$ cat src/rtl/spatz_vrf_reader.sv
// rtl/spatz_vrf_reader.sv - VRF read-port client streaming elements through a small output FIFO
module spatz_vrf_reader #(
    parameter int NR_REGS       = 32,
    parameter int ELEMS_PER_REG = 4,
    parameter int ELEM_WIDTH    = 64,
    parameter int FIFO_DEPTH    = 2,
    localparam int VADDR_WIDTH  = $clog2(NR_REGS * ELEMS_PER_REG),
    localparam int VL_WIDTH     = VADDR_WIDTH + 1,
    localparam int VS_WIDTH     = $clog2(NR_REGS)
) (
    input  logic                   clk_i,
    input  logic                   rst_i,
    input  logic                   req_valid_i,
    output logic                   req_ready_o,
    input  logic [VS_WIDTH-1:0]    req_vs_i,
    input  logic [VL_WIDTH-1:0]    req_vl_i,
    output logic [VADDR_WIDTH-1:0] vrf_raddr_o,
    output logic                   vrf_re_o,
    input  logic [ELEM_WIDTH-1:0]  vrf_rdata_i,
    input  logic                   vrf_rvalid_i,
    output logic                   data_valid_o,
    input  logic                   data_ready_i,
    output logic [ELEM_WIDTH-1:0]  data_o,
    output logic                   data_last_o,
    output logic                   busy_o
);

    localparam int NR_ELEMS  = NR_REGS * ELEMS_PER_REG;
    localparam int PTR_WIDTH = (FIFO_DEPTH > 1) ? $clog2(FIFO_DEPTH) : 1;
    localparam int CNT_WIDTH = $clog2(FIFO_DEPTH + 1);

    typedef enum logic [1:0] {
        IDLE  = 2'd0,
        READ  = 2'd1,
        DRAIN = 2'd2
    } state_e;

    state_e                 state_q, state_d;
    logic [VADDR_WIDTH-1:0] addr_q, addr_d;
    logic [VL_WIDTH-1:0]    rem_q, rem_d;

    logic [ELEM_WIDTH-1:0]  fifo_data_q [FIFO_DEPTH];
    logic                   fifo_last_q [FIFO_DEPTH];
    logic [PTR_WIDTH-1:0]   rd_ptr_q, wr_ptr_q;
    logic [CNT_WIDTH-1:0]   cnt_q;
    logic                   fifo_empty, fifo_full, push, pop;

    assign fifo_empty   = (cnt_q == '0);
    assign fifo_full    = (cnt_q == CNT_WIDTH'(FIFO_DEPTH));
    assign data_valid_o = !fifo_empty;
    assign pop          = data_valid_o && data_ready_i;
    assign data_o       = fifo_empty ? '0 : fifo_data_q[rd_ptr_q];
    assign data_last_o  = fifo_empty ? 1'b0 : fifo_last_q[rd_ptr_q];
    assign vrf_raddr_o  = (state_q == READ) ? addr_q : '0;
    assign busy_o       = (state_q != IDLE);

    always_comb begin
        state_d     = state_q;
        addr_d      = addr_q;
        rem_d       = rem_q;
        req_ready_o = 1'b0;
        vrf_re_o    = 1'b0;
        push        = 1'b0;
        case (state_q)
            IDLE: begin
                req_ready_o = 1'b1;
                if (req_valid_i) begin
                    addr_d = VADDR_WIDTH'(req_vs_i) * VADDR_WIDTH'(ELEMS_PER_REG);
                    rem_d  = req_vl_i;
                    if (req_vl_i != '0) state_d = READ;
                end
            end
            READ: begin
                // Occupancy is the registered count; a same-cycle pop does not open a slot.
                vrf_re_o = !fifo_full;
                if (vrf_re_o && vrf_rvalid_i) begin
                    push   = 1'b1;
                    addr_d = (addr_q == VADDR_WIDTH'(NR_ELEMS - 1)) ? '0
                                                                    : addr_q + VADDR_WIDTH'(1);
                    rem_d  = rem_q - VL_WIDTH'(1);
                    if (rem_q == VL_WIDTH'(1)) state_d = DRAIN;
                end
            end
            DRAIN: begin
                if (fifo_empty || (cnt_q == CNT_WIDTH'(1) && pop)) state_d = IDLE;
            end
            default: state_d = IDLE;
        endcase
    end

    always_ff @(posedge clk_i or posedge rst_i) begin
        if (rst_i) begin
            state_q <= IDLE;
            addr_q  <= '0;
            rem_q   <= '0;
        end else begin
            state_q <= state_d;
            addr_q  <= addr_d;
            rem_q   <= rem_d;
        end
    end

    always_ff @(posedge clk_i or posedge rst_i) begin
        if (rst_i) begin
            rd_ptr_q <= '0;
            wr_ptr_q <= '0;
            cnt_q    <= '0;
        end else begin
            if (push)
                wr_ptr_q <= (wr_ptr_q == PTR_WIDTH'(FIFO_DEPTH - 1)) ? '0
                                                                     : wr_ptr_q + PTR_WIDTH'(1);
            if (pop)
                rd_ptr_q <= (rd_ptr_q == PTR_WIDTH'(FIFO_DEPTH - 1)) ? '0
                                                                     : rd_ptr_q + PTR_WIDTH'(1);
            if (push && !pop)
                cnt_q <= cnt_q + CNT_WIDTH'(1);
            else if (pop && !push)
                cnt_q <= cnt_q - CNT_WIDTH'(1);
        end
    end

    // Storage needs no reset: the count gates everything visible.
    always_ff @(posedge clk_i) begin
        if (push) begin
            fifo_data_q[wr_ptr_q] <= vrf_rdata_i;
            fifo_last_q[wr_ptr_q] <= (rem_q == VL_WIDTH'(1));
        end
    end

endmodule

$ cat config.mk
export PLATFORM = ihp-sg13g2
export DESIGN_NAME = spatz_vrf_reader
export DESIGN_NICKNAME = d
export VERILOG_FILES = /design/src/rtl/spatz_vrf_reader.sv
export SDC_FILE = /design/constraint.sdc
export NUM_CORES = 1
export LEC_CHECK = 0
export BUFFER_PORTS_ARGS = -buffer_cell sg13g2_buf_2
export CAP_MARGIN = 20
export CORE_MARGIN = 30
export CORE_UTILIZATION = 50
export CTS_CLUSTER_DIAMETER = 30
export DETAILED_ROUTE_END_ITERATION = 7
export PLACE_DENSITY = 0.77
export SLEW_MARGIN = 20
export SYNTH_ARGS = -nofsm -noshare
export SYNTH_HDL_FRONTEND = slang
export SYNTH_SLANG_ARGS = --single-unit
$ cat constraint.sdc
create_clock -name clk_i -period 0.99 [get_ports clk_i]
set_input_delay 0.099 -clock clk_i [delete_from_list [all_inputs] [get_ports clk_i]]
set_output_delay 0.099 -clock clk_i [all_outputs]
set_load 0.005 [all_outputs]
==> results of run 1 <==
-- layout make-up --
type | count | share of cell area, %
Clock inverter | 9 | 0.221
Timing Repair Buffer | 396 | 29.1
Tie cell | 130 | 4.25
Multi-Input combinational cell | 458 | 25.6
Inverter | 17 | 0.564
Sequential cell | 151 | 33.4
Clock buffer | 50 | 6.81
-- tightest hold or removal path, delay by kind of cell --
kind,cells,cell delay (ps)
simple gates,2,140
compound gates,1,70
buf+inv,1,70
-- report_power, final --
part           total (mW)  switching [mW]  internal, mW
Clock                7.02            2.19          4.83
Sequential           13.7            1.26          12.4
Combinational        16.0            6.02          9.94
Total                36.7            9.47          27.2
-- routing by layer --
layer / track usage [%] / vias to the layer above / part of all wire (%)
Metal1: - / 3398 / -
Metal2: 23.0 / 3211 / 57
Metal3: 13.2 / 217 / 40
Metal4: 0.179 / 0 / 3.1
Metal5: 0 / - / 0
-- state kept, by name, indices dropped and copies added, names as in the netlist --
name,flops
cnt_q,2
wr_ptr_q,1
rd_ptr_q,1
fifo_data_q,128
state_q,2
addr_q,7
rem_q,8
fifo_last_q,2
-- metrics by stage --
stage / std cells / setup TNS (ps)
after global routing: 1211 / -39290
after floorplan: 809 / -1180
after CTS: 1193 / -21430
final: 1211 / -24320
after global placement: 1032 / -2310
after detailed placement: 1032 / -4790
-- cells by family after synthesis --
kind of cell	after synthesis	synth area share (%)
simple gates	222	14.6
flops	151	55.1
compound gates	105	7.34
xor+xnor	3	0.324
buf+inv	70	5.27
other cells	1	0.0541
mux	128	17.3
-- synth_stat cells --
cell type / n
buf_2: 7
nor3_2: 1
nand2b_1: 70
or2_1: 1
xor2_1: 1
buf_8: 12
tiehi: 1
and2_1: 7
nor2b_1: 2
inv_1: 17
nand2b_2: 1
nor2b_2: 2
and4_1: 1
nor3_1: 6
nand2_1: 76
a22oi_1: 9
nand3_1: 19
a21o_1: 3
mux2_1: 128
dfrbpq_1: 151
nor2_1: 13
a21oi_1: 71
nor4_2: 2
nand3b_1: 2
buf_4: 3
nand4_1: 11
buf_1: 31
xnor2_1: 2
or4_1: 2
o21ai_1: 21
a21oi_2: 1
or3_1: 3
nor4_1: 3
-- worst paths after layout --
| check | endpoint | slack, ps | startpoint | cells past startpoint |
|---|---|---|---|---|
| worst min register to register | fifo_last_q[1] | 290 | fifo_last_q[1] | 2 |
| max in group asynchronous | addr_q[6] | 730 | rst_i | 3 |
| min in group asynchronous | rem_q[6] | 210 | rst_i | 3 |
| worst max-delay path | data_o[41] | -270 | rd_ptr_q | 6 |
| worst max register to register | fifo_data_q[1][13] | -140 | state_q[0] | 6 |
| worst min-delay path | rem_q[0] | 40 | req_vl_i[0] | 4 |
-- what timing repair did --
item,4_1_cts,5_1_grt
setup buffers,28,20
gates cloned,0,0
hold buffers,75,1
endpoints found under the setup margin,203,226
pin swaps,32,42
resized for setup,176,102
endpoints found under the hold margin,140,1
==> impl_metrics.env, run 1 <==
export IMPL_outcome="finished with violations"
export IMPL_failed_checks="max-fanout violations, negative setup slack"
export IMPL_wl_metal3_um=14400
export IMPL_seq_area_frac_synth_pct=55.1
export IMPL_place_ws_ps=-117
export IMPL_clock_sinks=151
export IMPL_grt_max_degree=17
export IMPL_peakVddDrop_mv=20.5
export IMPL_dieArea_um2=50100
export IMPL_worst_path_most_repeated_cell="buf_16"
export IMPL_yosysTopAreaCell="dfrbpq_1"
export IMPL_critical_path_top_delay_family="buffers and inverters"
export IMPL_cts_buffers=49
export IMPL_ios=158
export IMPL_dpl_hpwl_um=22300
export IMPL_fin_crit_ps=1260
export IMPL_ys_types=33
export IMPL_yosysWarnings=1
export IMPL_maxCapViolations=0
export IMPL_n_fill_cell=779
export IMPL_crit_path_top_delay_cell="dfrbpq_2"
export IMPL_end_kind="output pin"
export IMPL_hold_slack_ps=38.2
export IMPL_required_ps=890
export IMPL_core_area_um2=26500
export IMPL_yosys_top_cells_area="dfrbpq_1 (55%), mux2_1 (17%), a21oi_1 (4.8%)"
export IMPL_fin_util_pct=83.6
export IMPL_synth_top_area_share_pct=55.1
export IMPL_wl_metal2_um=20800
export IMPL_relSlewSlack_pct=90.8
export IMPL_setup_violations=223
export IMPL_skew_ps=6.64
export IMPL_diodes=0
export IMPL_place_congestion=0.549
export IMPL_die_w_um=224
export IMPL_layout_common_cells="buf_2 (174), dfrbpq_1 (145), tiehi (130)"
export IMPL_path_clk_slew_ps=30
export IMPL_tightest_slew_ps=231
export IMPL_grt_pass1_wl_um=50900
export IMPL_num_rows=43
export IMPL_hold_class="primary input to flip-flop"
export IMPL_wl_metal4_um=1130
export IMPL_path_cells="buf_8 > buf_16 > buf_16 > nand2b_1 > a21oi_1 > buf_2"
export IMPL_final_antenna_net_count=0
export IMPL_via_count=6826
export IMPL_cts_root_buf="buf_8"
export IMPL_ys_ff_latch=151
export IMPL_fin_crit_sh_pct=127
export IMPL_critPathMaxStageDelay_ps=210
export IMPL_postSynthCellCount=680
export IMPL_p_per_area_nw_per_um2=1650
export IMPL_grt_overflow_total=0
export IMPL_cts_path_max_buffers=3
export IMPL_drt_wirelength_per_cell_um=30.0
export IMPL_drt_initial_drc_count=430
export IMPL_cts_tree="done"
export IMPL_drv_fanout=1
export IMPL_grt_pass1_vias=6991
export IMPL_cp_buffers_inverters=4
export IMPL_nets=1285
export IMPL_synthToLayoutAreaGrowth_pct=65.3
export IMPL_clock_latency_ps=370
export IMPL_tapcell_inserted=0
export IMPL_start_kind="flip-flop"
export IMPL_design_area_um2=22200
export IMPL_drv_slew=0
export IMPL_hold_violations=0
export IMPL_routed_wl_um=36300
export IMPL_rsz0062_at_grt="yes"
export IMPL_path_class="flip-flop to output pin"
export IMPL_worstPathArrival_ps=1160
export IMPL_io_buffer_count=157
export IMPL_fin_ws_ps=-268
export IMPL_fp_dieH_um=224
export IMPL_multiInputGateArea_um2=5680
export IMPL_fmax_mhz=795
export IMPL_synth_area_um2=13400
export IMPL_h_tree_depth=5
export IMPL_p_leak_nw=560
export IMPL_grt_usage_pct=8.83
export IMPL_seqCellArea_um2=7410
export IMPL_p_total_mw=36.7
export IMPL_drc_errors=0
export IMPL_grt_antenna_before_repair=0
export IMPL_final_layout_size_suffix_gt1_share_pct=33.3
export IMPL_avgSynthCellArea_um2=19.7
export IMPL_placed_area_um2=16500
export IMPL_initial_core_util_pct=50.6
export IMPL_path_max_fanout=8
export IMPL_final_common_cell="buf_2"
export IMPL_drtPass1Iterations=5
export IMPL_vias_per_cell=5.64
Note: power is estimated with default switching activity, not from simulation.
==> run 2: changes to the inputs <==
- CORE_ASPECT_RATIO: not set -> 2
- CTS_CLUSTER_SIZE: not set -> 8
==> run 2 against run 1 <==
Effect of this change: the flow still finishes with violations (max-fanout violations, negative setup slack); design area shrank 0.88%; sequential share of layout area grew 0.31 points; clock power up 1%; routed wire length increased by 13%; combinational power is essentially flat; flip-flop and latch count unchanged; utilization is 0.85 points lower; final cell count down 0.58%; first-iteration DRC count is 24% higher; clock skew up 8.1 ps; highest routed layer is now Metal5.
==> impl_metrics.env, run 2 (synthesis results as in run 1) <==
export IMPL_outcome="finished with violations"
export IMPL_failed_checks="max-fanout violations, negative setup slack"
export IMPL_pwr_share_seq_pct=37.1
export IMPL_grt_max_degree=17
export IMPL_rsz0062_at_grt="yes"
export IMPL_cts_tree="done"
export IMPL_n_fill_cell=755
export IMPL_path_max_fanout=8
export IMPL_clock_latency_ps=380
export IMPL_clock_sinks=151
export IMPL_largest_reg_flops=128
export IMPL_path_clk_slew_ps=30
export IMPL_place_congestion=0.560
export IMPL_grt_antenna_before_repair=0
export IMPL_via_count=7316
export IMPL_fin_crit_ps=1260
export IMPL_setup_violations=226
export IMPL_tightest_slew_ps=290
export IMPL_fmax_mhz=793
export IMPL_crit_start="cnt_q[1]"
export IMPL_hold_violations=0
export IMPL_io_buffer_count=157
export IMPL_final_common_cell="buf_2"
export IMPL_die_w_um=176
export IMPL_core_area_um2=26600
export IMPL_maxCapViolations=0
export IMPL_grt_pass1_wl_um=52900
export IMPL_crit_path_top_delay_cell="dfrbpq_2"
export IMPL_num_rows=61
export IMPL_routed_wl_um=41200
export IMPL_final_antenna_net_count=0
export IMPL_top_register="fifo_data_q"
export IMPL_hold_class="primary input to flip-flop"
export IMPL_critPathMaxStageDelay_ps=200
export IMPL_drc_errors=0
export IMPL_p_leak_nw=575
export IMPL_sw_frac_of_total_pct=27.4
export IMPL_drt_wirelength_per_cell_um=34.2
export IMPL_grt_pass1_vias=7059
export IMPL_worstPathArrival_ps=1160
export IMPL_fin_setup_tns_ps=-34140
export IMPL_p_per_area_nw_per_um2=1690
export IMPL_clock_power_share_pct=19.1
export IMPL_cts_root_buf="buf_8"
export IMPL_internal_power_mw=27.0
export IMPL_fin_crit_sh_pct=127
export IMPL_tapcell_inserted=0
export IMPL_diodes=0
export IMPL_p_switching_mw=10.2
export IMPL_p_total_mw=37.2
export IMPL_end_kind="output pin"
export IMPL_dpl_hpwl_um=22500
export IMPL_path_class="flip-flop to output pin"
export IMPL_fin_ws_ps=-271
export IMPL_peakVddDrop_mv=20.9
export IMPL_skew_ps=14.8
export IMPL_cts_path_max_buffers=3
export IMPL_relSlewSlack_pct=88.4
export IMPL_r2r_start="state_q[1]"
export IMPL_synthToLayoutAreaGrowth_pct=63.8
export IMPL_fp_dieH_um=292
export IMPL_grt_overflow_total=0
export IMPL_grt_usage_pct=9.23
export IMPL_drv_fanout=1
export IMPL_start_kind="flip-flop"
export IMPL_cts_buffers=49
export IMPL_dieArea_um2=51300
export IMPL_drtPass1Iterations=5
export IMPL_top_regs="fifo_data_q: 128 flops, rem_q: 8 flops, addr_q: 7 flops"
export IMPL_drv_slew=0
export IMPL_nets=1279
export IMPL_ios=158
export IMPL_required_ps=890
export IMPL_h_tree_depth=5
export IMPL_place_ws_ps=-109
export IMPL_initial_core_util_pct=50.5
export IMPL_fin_util_pct=82.8
export IMPL_layout_common_cells="buf_2 (172), dfrbpq_1 (143), tiehi (130)"
export IMPL_final_layout_size_suffix_gt1_share_pct=34.9
export IMPL_holdCritStartpoint="req_vl_i[7]"
export IMPL_path_cells="buf_8 > nor2_2 > buf_8 > buf_16 > buf_16 > a21oi_2 > buf_2"
export IMPL_vias_per_cell=6.08
export IMPL_drt_initial_drc_count=533
export IMPL_combPwrFrac_pct=43.8
==> run 2: repair_timing <==
| action | CTS | global route |
|---|---|---|
| hold buffers | 76 | 0 |
| setup buffers | 26 | 28 |
| setup endpoints to repair | 215 | 226 |
| pin swaps | 15 | 36 |
| hold endpoints to repair | 141 | 0 |
| gates resized for setup | 156 | 135 |
==> run 2: worst max-delay path, delay by kind of cell, from the launching register on <==
kind,cells,cell delay [ps]
compound gates,1,80
buf+inv,5,470
flops,1,200
simple gates,1,40
==> run 2: final timing paths <==
| kind | end | slack, ps | cells after the start |
|---|---|---|---|
| worst min-delay path | rem_q[7] | 50 | 4 |
| max in group asynchronous | rem_q[2] | 580 | 3 |
| worst max-delay path | data_o[16] | -270 | 7 |
| worst max register to register | fifo_data_q[0][15] | -180 | 6 |
| min in group asynchronous | addr_q[4] | 150 | 2 |
| worst min register to register | fifo_last_q[1] | 310 | 2 |
==> run 2: cell type report <==
type	instances	area, um^2	share of cell area [%]
Clock buffer	49	1500	6.84
Clock inverter	9	49.0	0.223
Inverter	17	131	0.594
Multi-Input combinational cell	458	5770	26.2
Sequential cell	151	7410	33.7
Tie cell	130	943	4.29
Timing Repair Buffer	390	6190	28.1
==> run 2: metal layers <==
layer	track usage (%)	wire (um)
Metal3	13.8	16600
Metal5	0	1
Metal2	24.0	22200
Metal4	0.356	2340
==> run 2: power groups by stage <==
stage	sequential (mW)	combinational [mW]	clock (mW)
after floorplan	13.1	6.45	0
after global placement	13.4	10.0	0
after detailed placement	13.6	10.3	0
after CTS	13.5	13.0	7.02
after global routing	14.0	17.2	7.41
final	13.8	16.3	7.10
==> run 2: metrics by stage <==
stage          area, um^2  cells  hold slack, ps
2_1_floorplan       14500    809             180
4_1_cts             20700   1183            3.38
5_1_grt             22000   1204            33.9
3_5_place_dp        16500   1027             280
3_3_place_gp        16500   1027             274
6_report            22000   1204            46.3
==> run 3: changes to the inputs <==
- CORE_UTILIZATION: 50 -> 60
- PLACE_DENSITY: 0.77 -> 0.87
- clock period: 0.99 -> 1.6 ns (I/O delays scaled with it)
==> run 3 against run 2 <==
Effect of this change: the flow finishes with violations (max-fanout violations); register-to-register slack gained 370 ps; utilization grew 1.1 points; global-route usage grew 1.2 points; design area shrank 17%; power shrank 49%; flip-flop and latch count is the same; sequential share of layout area grew 6.7 points; routed wire length shrank 15%; via count shrank 8.4%; clock power shrank 38%; first-iteration DRC count grew 1.1%; sequential power shrank 38%.
==> impl_metrics.env, run 3 (synthesis results as in run 1) <==
export IMPL_seqCellArea_um2=7400
export IMPL_failed_checks="max-fanout violations"
export IMPL_place_congestion=0.588
export IMPL_dieArea_um2=45000
export IMPL_drc_errors=0
export IMPL_ios=158
export IMPL_r2r_end="fifo_data_q[0][33]"
export IMPL_die_w_um=166
export IMPL_final_layout_size_suffix_gt1_share_pct=20.8
export IMPL_fp_dieH_um=272
export IMPL_required_ps=1440
export IMPL_path_clk_slew_ps=30
export IMPL_initial_core_util_pct=61.4
export IMPL_top_register="fifo_data_q"
export IMPL_n_fill_cell=696
export IMPL_end_kind="output pin"
export IMPL_hold_class="primary input to flip-flop"
export IMPL_fin_crit_ps=1480
export IMPL_vias_per_cell=6.04
export IMPL_nets=1184
export IMPL_cts_root_buf="buf_8"
export IMPL_rrSetupSlack_ps=190
export IMPL_final_antenna_net_count=0
export IMPL_peakVddDrop_mv=8.70
export IMPL_hold_violations=0
export IMPL_rr_worst_depth=5
export IMPL_h_tree_depth=5
export IMPL_fin_ws_ps=117
export IMPL_path_max_fanout=8
export IMPL_grt_usage_pct=10.4
export IMPL_place_ws_ps=237
export IMPL_clock_sinks=151
export IMPL_routed_wl_um=35200
export IMPL_design_area_um2=18300
export IMPL_drv_slew=0
export IMPL_grt_pass1_vias=6670
export IMPL_largest_reg_flops=128
export IMPL_cts_buffers=49
export IMPL_drt_wirelength_per_cell_um=31.8
export IMPL_diodes=0
export IMPL_grt_antenna_before_repair=0
export IMPL_multiInputGateArea_um2=5310
export IMPL_cts_tree="done"
export IMPL_num_rows=55
export IMPL_grt_overflow_total=0
export IMPL_worstPathArrival_ps=1320
export IMPL_drv_fanout=1
export IMPL_layout_common_cells="buf_2 (172), dfrbpq_1 (150), tiehi (130)"
export IMPL_tightest_slew_ps=330
export IMPL_final_common_cell="buf_2"
export IMPL_drtPass1Iterations=5
export IMPL_p_per_area_nw_per_um2=1030
export IMPL_clock_latency_ps=370
export IMPL_rsz0062_at_grt="no"
export IMPL_grt_pass1_wl_um=52100
export IMPL_outcome="finished with violations"
export IMPL_setup_violations=0
export IMPL_top_regs="fifo_data_q: 128 flops, rem_q: 8 flops, addr_q: 7 flops"
export IMPL_final_cells=1109
export IMPL_core_area_um2=21900
export IMPL_fin_setup_tns_ps=0
export IMPL_tapcell_inserted=0
export IMPL_via_count=6701
export IMPL_drt_initial_drc_count=539
export IMPL_io_buffer_count=157
export IMPL_path_class="flip-flop to output pin"
export IMPL_start_kind="flip-flop"
export IMPL_fmax_mhz=674
export IMPL_synthToLayoutAreaGrowth_pct=36.5
export IMPL_placed_area_um2=15700
export IMPL_r2r_start="state_q[1]"
export IMPL_p_leak_nw=399
export IMPL_dpl_hpwl_um=22800
export IMPL_maxCapViolations=0
export IMPL_p_total_mw=18.9
export IMPL_crit_end="data_o[50]"
export IMPL_cts_path_max_buffers=3
export IMPL_crit_start="rd_ptr_q"
export IMPL_fin_util_pct=83.8
export IMPL_relSlewSlack_pct=86.8
export IMPL_skew_ps=6.88
export IMPL_grt_max_degree=17
export IMPL_fin_crit_sh_pct=92.7
export IMPL_hold_slack_ps=18.5
export IMPL_dp_cells=989
[run 3: changes by cell type in the layout (fill, tap and decap cells not counted), sizes merged]
cell	previous run	this run
buf	363	282
dlygate4sd3	76	62
[run 3: routing by layer]
metal   wire length, um  track usage (%)
Metal2            18700             28.1
Metal3            14600             14.8
Metal4             1880            0.570
Metal5                0                0
[run 3: worst min-delay path by stage]
stage               startpoint            endpoint  slack [ps]  cells after the start
2_1_floorplan     data_ready_i            cnt_q[1]         240                      1
3_3_place_gp    fifo_last_q[1]      fifo_last_q[1]         270                      2
3_5_place_dp    fifo_last_q[0]      fifo_last_q[0]         290                      2
4_1_cts        vrf_rdata_i[55]  fifo_data_q[1][55]         0.2                      2
5_1_grt        vrf_rdata_i[49]  fifo_data_q[0][49]        0.03                      2
6_report       vrf_rdata_i[55]  fifo_data_q[1][55]          20                      2
[run 3: power by group]
group          internal [mW]  switching (mW)  total (mW)
Sequential              7.68           0.841        8.52
Combinational           3.09            2.90        5.99
Clock                   2.98            1.40        4.38
[run 3: timing repair]
action                                 CTS  global route
endpoints found under the hold margin  113             0
setup endpoints to repair                1            41
gates resized for setup                  1             7
hold buffers                            62             0
setup buffers                            0             0
[run 3: cell type report]
class                      instances  area share, %
sequential                       151           40.4
multi-input combinational        458           29.0
timing repair buffer             295           16.5
clock buffer                      49           8.21
tie                              130           5.15
inverter                          17          0.505
clock inverter                     9          0.267
[run 3: critical path, stage by stage, from the launching register on]
cell and delay [ps]:
dfrbpq_2 220, buf_4 140, buf_1 140, buf_2 150, nand2_1 80, a21oi_1 120
buf_2 120
